### src/rtl/inst_queue.sv
// -----------------------------------------------------------------------------
// inst_queue
//
// Instruction queue between the icache and decode. Whole cache lines are
// buffered in a circular FIFO of DEPTH entries. The head entry is sliced into
// 32-bit instructions one word at a time: a fire on a non-final word moves the
// head pc on by 4 and keeps the entry, and a fire on word 15 pops the entry.
//
// Handshake: both sides use valid/ready. A transfer happens on a rising edge
// where the producer's valid and the consumer's ready are both high. The
// producer holds its payload stable until that edge. Towards the icache,
// "ready" is !stall_icache_o. A line offered while stall_icache_o is high is
// dropped, and the icache re-offers it. Towards decode, a fire is
// iq_valid_o && iq_ready_i.
//
// Parameters
//   DEPTH      number of line entries (power of two, >= 2)
//   LINE_SIZE  line width in bits (512 = 16 x 32-bit words)
//
// Ports
//   clk, rst_n         clock (rising edge), asynchronous active-low reset
//   icache_valid_i     line offered by icache
//   icache_pc_i        fetch pc of the line (bits [1:0] ignored)
//   icache_data_i      line data
//   stall_icache_o     queue full; offered lines are not taken
//   squash_pipe_i      backend flush; empties the queue at the next edge
//   iq_valid_o         instruction presented to decode
//   iq_ready_i         decode accepts the presented instruction
//   iq_pc_o, iq_inst_o pc and instruction word at the head
//   perf_inst_cnt_o    instructions delivered
//   perf_stall_cnt_o   cycles spent with stall_icache_o high
//
// Optional feature: define INST_QUEUE_PERF_EN to build the two performance
// counters. Without it both perf ports are constant 0.
// -----------------------------------------------------------------------------
module inst_queue #(
   parameter int DEPTH     = 4,
   parameter int LINE_SIZE = 512
) (
   input  logic                 clk,
   input  logic                 rst_n,
   input  logic                 icache_valid_i,
   input  logic [63:0]          icache_pc_i,
   input  logic [LINE_SIZE-1:0] icache_data_i,
   output logic                 stall_icache_o,
   input  logic                 squash_pipe_i,
   output logic                 iq_valid_o,
   input  logic                 iq_ready_i,
   output logic [63:0]          iq_pc_o,
   output logic [31:0]          iq_inst_o,
   output logic [63:0]          perf_inst_cnt_o,
   output logic [63:0]          perf_stall_cnt_o
);

   localparam int PTR_W = $clog2(DEPTH);
   localparam int CNT_W = PTR_W + 1;
   localparam int WORDS = LINE_SIZE / 32;
   localparam int IDX_W = $clog2(WORDS);

   logic [63:0]          pc_mem   [DEPTH];
   logic [LINE_SIZE-1:0] line_mem [DEPTH];
   logic [PTR_W-1:0]     rd_ptr;
   logic [PTR_W-1:0]     wr_ptr;
   logic [CNT_W-1:0]     count;

   logic [63:0]          head_pc;
   logic [IDX_W-1:0]     head_idx;
   logic                 head_last;
   logic                 full;
   logic                 push;
   logic                 fire;
   logic                 pop;
   logic                 advance;

   // The low pc bits are forced to zero on entry, so the input bits are dropped.
   logic                 unused_pc_bits;
   assign unused_pc_bits = ^icache_pc_i[1:0];

   // Status depends on the registered count only, so there is no
   // combinational path from any input to the stall output.
   assign full           = (count == CNT_W'(DEPTH));
   assign stall_icache_o = full;
   assign iq_valid_o     = (count != '0);

   assign head_pc   = pc_mem[rd_ptr];
   assign head_idx  = head_pc[IDX_W+1:2];
   assign head_last = (head_idx == {IDX_W{1'b1}});

   assign iq_pc_o   = head_pc;
   assign iq_inst_o = line_mem[rd_ptr][32*head_idx +: 32];

   // Squash overrides any push, pop or pc advance in the same cycle.
   assign fire    = iq_valid_o && iq_ready_i;
   assign push    = icache_valid_i && !full && !squash_pipe_i;
   assign pop     = fire && head_last && !squash_pipe_i;
   assign advance = fire && !head_last && !squash_pipe_i;

   // Pointers and occupancy. DEPTH is a power of two, so the pointers wrap
   // naturally when they overflow.
   always_ff @(posedge clk or negedge rst_n) begin
      if (!rst_n) begin
         rd_ptr <= '0;
         wr_ptr <= '0;
         count  <= '0;
      end else if (squash_pipe_i) begin
         rd_ptr <= '0;
         wr_ptr <= '0;
         count  <= '0;
      end else begin
         if (push) wr_ptr <= wr_ptr + PTR_W'(1);
         if (pop)  rd_ptr <= rd_ptr + PTR_W'(1);
         case ({push, pop})
            2'b10:   count <= count + CNT_W'(1);
            2'b01:   count <= count - CNT_W'(1);
            default: count <= count;
         endcase
      end
   end

   // Entry pcs. A push and an advance never hit the same slot. A push needs
   // the queue not full, and an advance needs it not empty, so the write slot
   // differs from the head slot whenever both happen.
   always_ff @(posedge clk or negedge rst_n) begin
      if (!rst_n) begin
         for (int i = 0; i < DEPTH; i++) pc_mem[i] <= '0;
      end else begin
         if (push)    pc_mem[wr_ptr] <= {icache_pc_i[63:2], 2'b00};
         if (advance) pc_mem[rd_ptr] <= head_pc + 64'd4;
      end
   end

   // Line data is only read from occupied slots, so it carries no reset.
   always_ff @(posedge clk) begin
      if (push) line_mem[wr_ptr] <= icache_data_i;
   end

`ifdef INST_QUEUE_PERF_EN
   logic [63:0] inst_cnt;
   logic [63:0] stall_cnt;

   // Counters survive squash; only reset clears them. They wrap at 2^64.
   always_ff @(posedge clk or negedge rst_n) begin
      if (!rst_n) begin
         inst_cnt  <= '0;
         stall_cnt <= '0;
      end else begin
         if (fire) inst_cnt  <= inst_cnt + 64'd1;
         if (full) stall_cnt <= stall_cnt + 64'd1;
      end
   end

   assign perf_inst_cnt_o  = inst_cnt;
   assign perf_stall_cnt_o = stall_cnt;
`else
   assign perf_inst_cnt_o  = 64'd0;
   assign perf_stall_cnt_o = 64'd0;
`endif

endmodule

### config.mk
export PLATFORM = asap7
export DESIGN_NAME = inst_queue
export DESIGN_NICKNAME = d
export VERILOG_FILES = /design/src/rtl/inst_queue.sv
export SDC_FILE = /design/constraint.sdc
export NUM_CORES = 2
export LEC_CHECK = 0
export BUFFER_PORTS_ARGS = -buffer_cell BUFx2_ASAP7_75t_R
export CAP_MARGIN = 25
export CORE_ASPECT_RATIO = 0.8
export CORE_MARGIN = 1
export CORE_UTILIZATION = 45
export CORNER = TC
export CTS_BUF_LIST = BUFx8_ASAP7_75t_R
export CTS_CLUSTER_DIAMETER = 20
export CTS_CLUSTER_SIZE = 30
export DETAILED_ROUTE_END_ITERATION = 10
export PLACE_DENSITY = 0.71
export SKIP_LAST_GASP = 1
export SLEW_MARGIN = 20
export SYNTH_ARGS = -nofsm -noshare
export SYNTH_HDL_FRONTEND = slang
export SYNTH_SLANG_ARGS = --single-unit
### constraint.sdc
# times in ps, capacitances in fF
create_clock -name clk -period 640 [get_ports clk]
set_input_delay 32 -clock clk [delete_from_list [all_inputs] [get_ports clk]]
set_output_delay 32 -clock clk [all_outputs]
set_load 10 [all_outputs]
# ---- Word-level counts from Yosys, hierarchy flattened
# Memories as Yosys holds them, arrays and structs flattened.
# Index checks and enable logic that the tools add are counted.
dict set report word_totals {
  register_bits 263
  ram_bits 2048
  inputBits 581
  output_inout_bits 226
  n_memories 1
}
dict set report classes {
  add_sub_neg 5
  n_lt_le_gt_ge 4
  eq_ne 4
  shifts 1
  muxes 19
  bitwise_logic 2
  reduce_logical 16
}
# memory depth word_bits read_ports rd_ports_with_merged_regs write_ports line_no
set memory_table {}
lappend memory_table {line_mem 4 512 1 0 1 61} ;# logic [LINE_SIZE-1:0] line_mem [DEPTH];
# op count
set ops {}
lappend ops {{256-bit bitwise mux} 2}
lappend ops {{256-bit 2-to-1 mux} 2}
lappend ops {{512-bit by 10-bit indexed part select with 32-bit output} 1}
lappend ops {{64-bit demux with 2-bit select} 2}
lappend ops {{64-bit 2-to-1 mux} 4}
lappend ops {{64-bit binary-select mux with 2-bit select} 1}
lappend ops {{64-bit by 3-bit adder with 64-bit output (second input constant)} 1}
lappend ops {{1-bit logical AND} 9}
lappend ops {{2-bit 2-to-1 mux} 4}
lappend ops {{3-bit greater-or-equal comparator (second input constant)} 2}
lappend ops {{3-bit by 1-bit less-than comparator with 1-bit output (second input constant)} 2}
lappend ops {{2-bit inverter with 3-bit output} 2}
lappend ops {{3-bit case mux with 2 select lines} 1}
lappend ops {{3-bit nonzero test} 2}
lappend ops {{2-bit by 1-bit adder with 2-bit output (second input constant)} 2}
lappend ops {{4-bit equality test (second input constant)} 1}
lappend ops {{2-bit nonzero test} 2}
lappend ops {{3-bit by 1-bit adder with 3-bit output (second input constant)} 1}
lappend ops {{3-bit equality test (second input constant)} 1}
lappend ops {{1-bit logical NOT} 3}
lappend ops {{3-bit 2-to-1 mux} 1}
lappend ops {{3-bit by 1-bit subtractor with 3-bit output (second input constant)} 1}
lappend ops {{2-bit by 1-bit equality test with 1-bit output (second input constant)} 1}
lappend ops {{2-bit equality test (second input constant)} 1}
lappend ops {{1-bit 2-to-1 mux} 2}

# ---- Logic depth before layout (Yosys ltp)
dict set report depth {
  ltp_word 10
  depth_mapped 14
  depth_no_buf 9
}

# ---- Worst setup path after synthesis
# No wires, ideal clock.
dict set report synth_path {
  path_kind {register to output}
  start {register rd_ptr[1]}
  end {output port iq_inst_o[0]}
  arrival_time_ps 420.5
  required_time_ps 608.0
  path_slack_ps 187.5
  stages_incl_launch_ff 13
  path_cell_list {DFFASRHQNx1 INVx1 BUFx3 BUFx3 BUFx3 BUFx2 BUFx2 OA211x2 OR3x1 OA211x2 OR3x1 AND3x1 AO21x1}
}
dict set report synth_between {
  elab_chain_cells 5
  word_cells_on_any_way 6
}
# element line_no
set synth_lines {}
lappend synth_lines {{start: declaration} 62} ;# logic [PTR_W-1:0] rd_ptr;
lappend synth_lines {{start signal: assignment} 111} ;# if (pop) rd_ptr <= rd_ptr + PTR_W'(1);
lappend synth_lines {{2-bit inverter with 3-bit output (implied by the code)} 85} ;# assign head_pc = pc_mem[rd_ptr];
lappend synth_lines {{64-bit binary-select mux with 2-bit select} 85}
lappend synth_lines {{64-bit 2-to-1 mux (implied by the code) (2 in series)} 85}
lappend synth_lines {{512-bit by 10-bit indexed part select with 32-bit output (*)} 90} ;# assign iq_inst_o = line_mem[rd_ptr][32*head_idx +: 32];
lappend synth_lines {{end: declaration} 50} ;# output logic [31:0] iq_inst_o,
# Every way passes the cells marked *; elsewhere a longest branch is shown, timed or not. The select of a mux whose other input is x is not followed.

# ---- Final worst setup path
dict set report layout_path {
  start {register rd_ptr[0]}
  end {output port iq_inst_o[11]}
}
# Same word-level chain as after synthesis.

==> impl_results.md <==
* Max rail drop VDD at 0.00595 V
* Worst Path Required at 608 ps
* Clk slew on worst S/H paths at 34 ps
* CP bufs+invs at 4
* Layout Skew at 11.3 ps
* Seq/Total Area, Yosys at 0.426
* Routability congestion estimate at 0.587
* CP endpoint kind: primary output
* Clock latency on the worst-skew pair at 134 ps
* Grt ovf at 0
* Initial Utilization at 0.452
* Clock sinks at 2,311
* Critical Path Most Common Cell: AO21x1
* Number of global-route vias before repair at 113,439
* Clock root buffer: BUFx8
* Nets@finish at 17,998
* Via/cell ratio at 7.61
* Max Transition Viols Final at 51
* Largest family of logic cells by synthesized area: compound AO/OA/AOI/OAI gates
* M4 Wirelength at 6420 um
* Detailed Route Iter0 Violations at 3,045
* Area added between synthesis and finish at 22.2%
* Post-synthesis xor/xnor area fraction at 0.00269
* Compound-cell area share of the yosys netlist at 0.268
* Synth Cell Area at 0.00163 mm^2
* Filler Cell Count at 18,086
* Fin worst setup slack at -70.9 ps
* Adder-cell share of the synthesized area at 0
* Max clock buf depth at 4
* Post-synthesis simple-gate area fraction at 0.221
* Die area at 0.00388 mm^2
* I/O pin cnt at 807
* Site Rows at 199
* Yosys reg bits at 2,311
* Switch Pwr at 0.00554 W
* Status: complete, but fails checks
* Hold Path Class: input pin to register
* Synth Instances at 12,990
* RSZ-0062 raised after global routing: yes
* Wl on M2 at 16,800 um
* Routed wl M3 at 23,500 um
* CTS tree: done
* Max frequency at 1410 MHz
* Hold Fails Final Rpt at 0
* Number of CTS-inserted buffers at 91
* Port Buf Inserts at 676
* Peak per-stage delay on the critical path at 80 ps
* DRT Pass-1 Iters at 5
* Crit path max fanout at 131
* Antenna diode count at 0
* Worst-margin pin slew at 348 ps
* Hpwl dp at 29,800 um
* Ys Warns at 1
* Final Critical Period at 711 ps
* Non-Filler Instances at 18,032
* Die width at 69.4 um
* H-tree depth at 3
* Crit path max-delay cell type: DFFASRHQNx1
* Switching power share of the total at 0.343
* Die Y at 55.9 um
* First-pass GRT wire length at 67,800 um
* Critical path class: register to primary output
* Rel. slew slack at -0.0877
* Total track usage at 0.139
* DRC viols at 0
* Synth cell types at 46
* Sequential Power Share at 0.459
* Worst EP arrival at 679 ps
* # setup viols final at 32
* Largest net degree at the start of global routing at 132
* Comb power frac at 0.429
* Placed insts at 13,698
* Clock network fraction of design power at 0.112
* Final period util at 1.11
* Core box area at 0.00362 mm^2
* Cell family with most CP delay: compound AO/OA/AOI/OAI gates
* PwrDens at 8090 mW/mm^2
* ANT nets after route at 0
* Pint at 0.0106 W
* Worst hold slack at 10.6 ps
* Worst path cell trace: BUFx12, BUFx12f, BUFx16f, NAND2x1, OA211x2, AO21x1, OA21x2, AO21x1, OA21x2, AO21x1, BUFx3
* DR WL/cell at 2.68 um
* Failing checks: slew limit, setup timing
* DRT Wirelength at 48,300 um
* Vias at 137,176
* Synth Area per Inst at 0.126 um^2
* Maxcap violations at 0
* Leakage power at 1760 nW
* Startpoint types: register
* Share of layout cells above drive strength 1 at 0.461
==> area by class of cell <==
type	count	area, um^2	area share
inverters	945	42.2	0.0211
tie cells	391	17.1	0.00856
multi-input cells	8511	804	0.403
clock buffers	91	15.9	0.00797
clock inverters	18	1.36	0.000679
flip-flops and latches	2311	697	0.349
repair inverters	2	0.204	0.000102
repair buffers	5164	402	0.201
well taps	599	17.5	0.00875
==> power groups by stage <==
| stage | clock network (W) | logic [W] | registers, W |
|---|---|---|---|
| after detailed placement | 0 | 0.00582 | 0.00759 |
| after CTS | 0.00179 | 0.00652 | 0.00740 |
| final | 0.00181 | 0.00693 | 0.00742 |
| after global placement | 0 | 0.00579 | 0.00758 |
| after global routing | 0.00190 | 0.00718 | 0.00748 |
| after floorplan | 0 | 0.00485 | 0.00751 |
==> state kept, by name, summed over array words and instances, names as in the netlist <==
signal,flops
count,3
line_mem,2048
pc_mem,256
rd_ptr,2
wr_ptr,2
==> metrics by stage <==
| step | power [W] | utilization | area, um^2 | setup slack (ps) | TNS, ps |
|---|---|---|---|---|---|
| final | 0.0162 | 0.552 | 2000 | -70.9 | -1449 |
| after global routing | 0.0166 | 0.552 | 2000 | -79.2 | -2073 |
| after global placement | 0.0134 | 0.458 | 1660 | 57.9 | 0 |
| after detailed placement | 0.0134 | 0.458 | 1660 | 64.5 | 0 |
| after CTS | 0.0157 | 0.522 | 1890 | -27.3 | -716 |
| after floorplan | 0.0124 | - | 1650 | 188 | 0 |
==> cell usage in the layout (no fill, tap or decap), types with 352 or more instances in the layout <==
cell | netlist | layout
AND2x2 | 828 | 828
OR3x1 | 370 | 361
OA211x2 | 1206 | 1206
AO21x1 | 2531 | 2520
DFFHQNx1 | 2048 | 2048
INVx1 | 940 | 947
NOR2x1 | 1409 | 1407
BUFx2 | 1092 | 4823
OR2x2 | 352 | 352
NAND2x1 | 1037 | 1032
==> path summary, 6_finish.rpt <==
path	start	to	slack, ps	cells past startpoint
max	rd_ptr[0]	iq_inst_o[11]	-71	11
min	icache_data_i[240]	line_mem[2][240]	11	7
max reg2reg	rd_ptr[0]	pc_mem[115]	21	11
min reg2reg	pc_mem[64]	pc_mem[64]	55	1
max in group asynchronous	rst_n	pc_mem[174]	499	10
min in group asynchronous	rst_n	pc_mem[25]	22	9
==> what timing repair did <==
item | 4_1_cts | 5_1_grt
cloned | 16 | 7
endpoints found under the setup margin | 32 | 32
pin swaps | 59 | 15
endpoints found under the hold margin | 2566 | 903
hold buffers | 2770 | 1409
setup buffers | 13 | 6
==> cells in the mapped netlist, drive strengths merged <==
master | n | area share
AND2 | 831 | 0.045
XOR2 | 16 | 0.0016
OR3 | 370 | 0.020
AOI22 | 8 | 0.00071
DFFHQN | 2048 | 0.37
AND5 | 9 | 0.00075
NOR2 | 1412 | 0.076
NAND3 | 4 | 0.00039
OA222 | 3 | 0.00032
OA21 | 258 | 0.016
OA211 | 1206 | 0.086
BUF | 1221 | 0.057
OR5 | 1 | 0.000071
INV | 945 | 0.025
AND4 | 18 | 0.0011
TIEHI | 1 | 0.000027
DFFASRHQN | 263 | 0.061
AO32 | 2 | 0.00014
AO31 | 1 | 0.00014
TIELO | 1 | 0.000027
AO22 | 1 | 0.000080
OAI21 | 281 | 0.020
AND3 | 71 | 0.0040
OR2 | 352 | 0.019
AO21 | 2532 | 0.14
NAND2 | 1037 | 0.056
OA22 | 5 | 0.00045
AO211 | 36 | 0.0051
XNOR2 | 11 | 0.0011
OR4 | 1 | 0.000062
AOI21 | 45 | 0.0032
==> cells by family after synthesis <==
family / Yosys count
AO/OA/AOI/OAI: 4378
XOR/XNOR: 27
flip-flops: 2311
other: 2
buffers and inverters: 2166
AND/OR/NAND/NOR: 4106
==> tightest hold or removal path: stages <==
cell and delay [ps]:
BUFx2 15, BUFx2 18, BUFx2 18, BUFx2 17, BUFx2 17, BUFx2 21
AO21x1 22
==> metal layers <==
metal,vias to the layer above,share of wire,GRT usage
M2,74355,0.35,0.326
M5,6,0.032,0.0322
M3,10363,0.49,0.282
M6,0,0.00012,0
M1,51435,-,-
M7,-,0,0
M4,1017,0.13,0.0401
No activity file was read; power rests on OpenSTA's default activity.
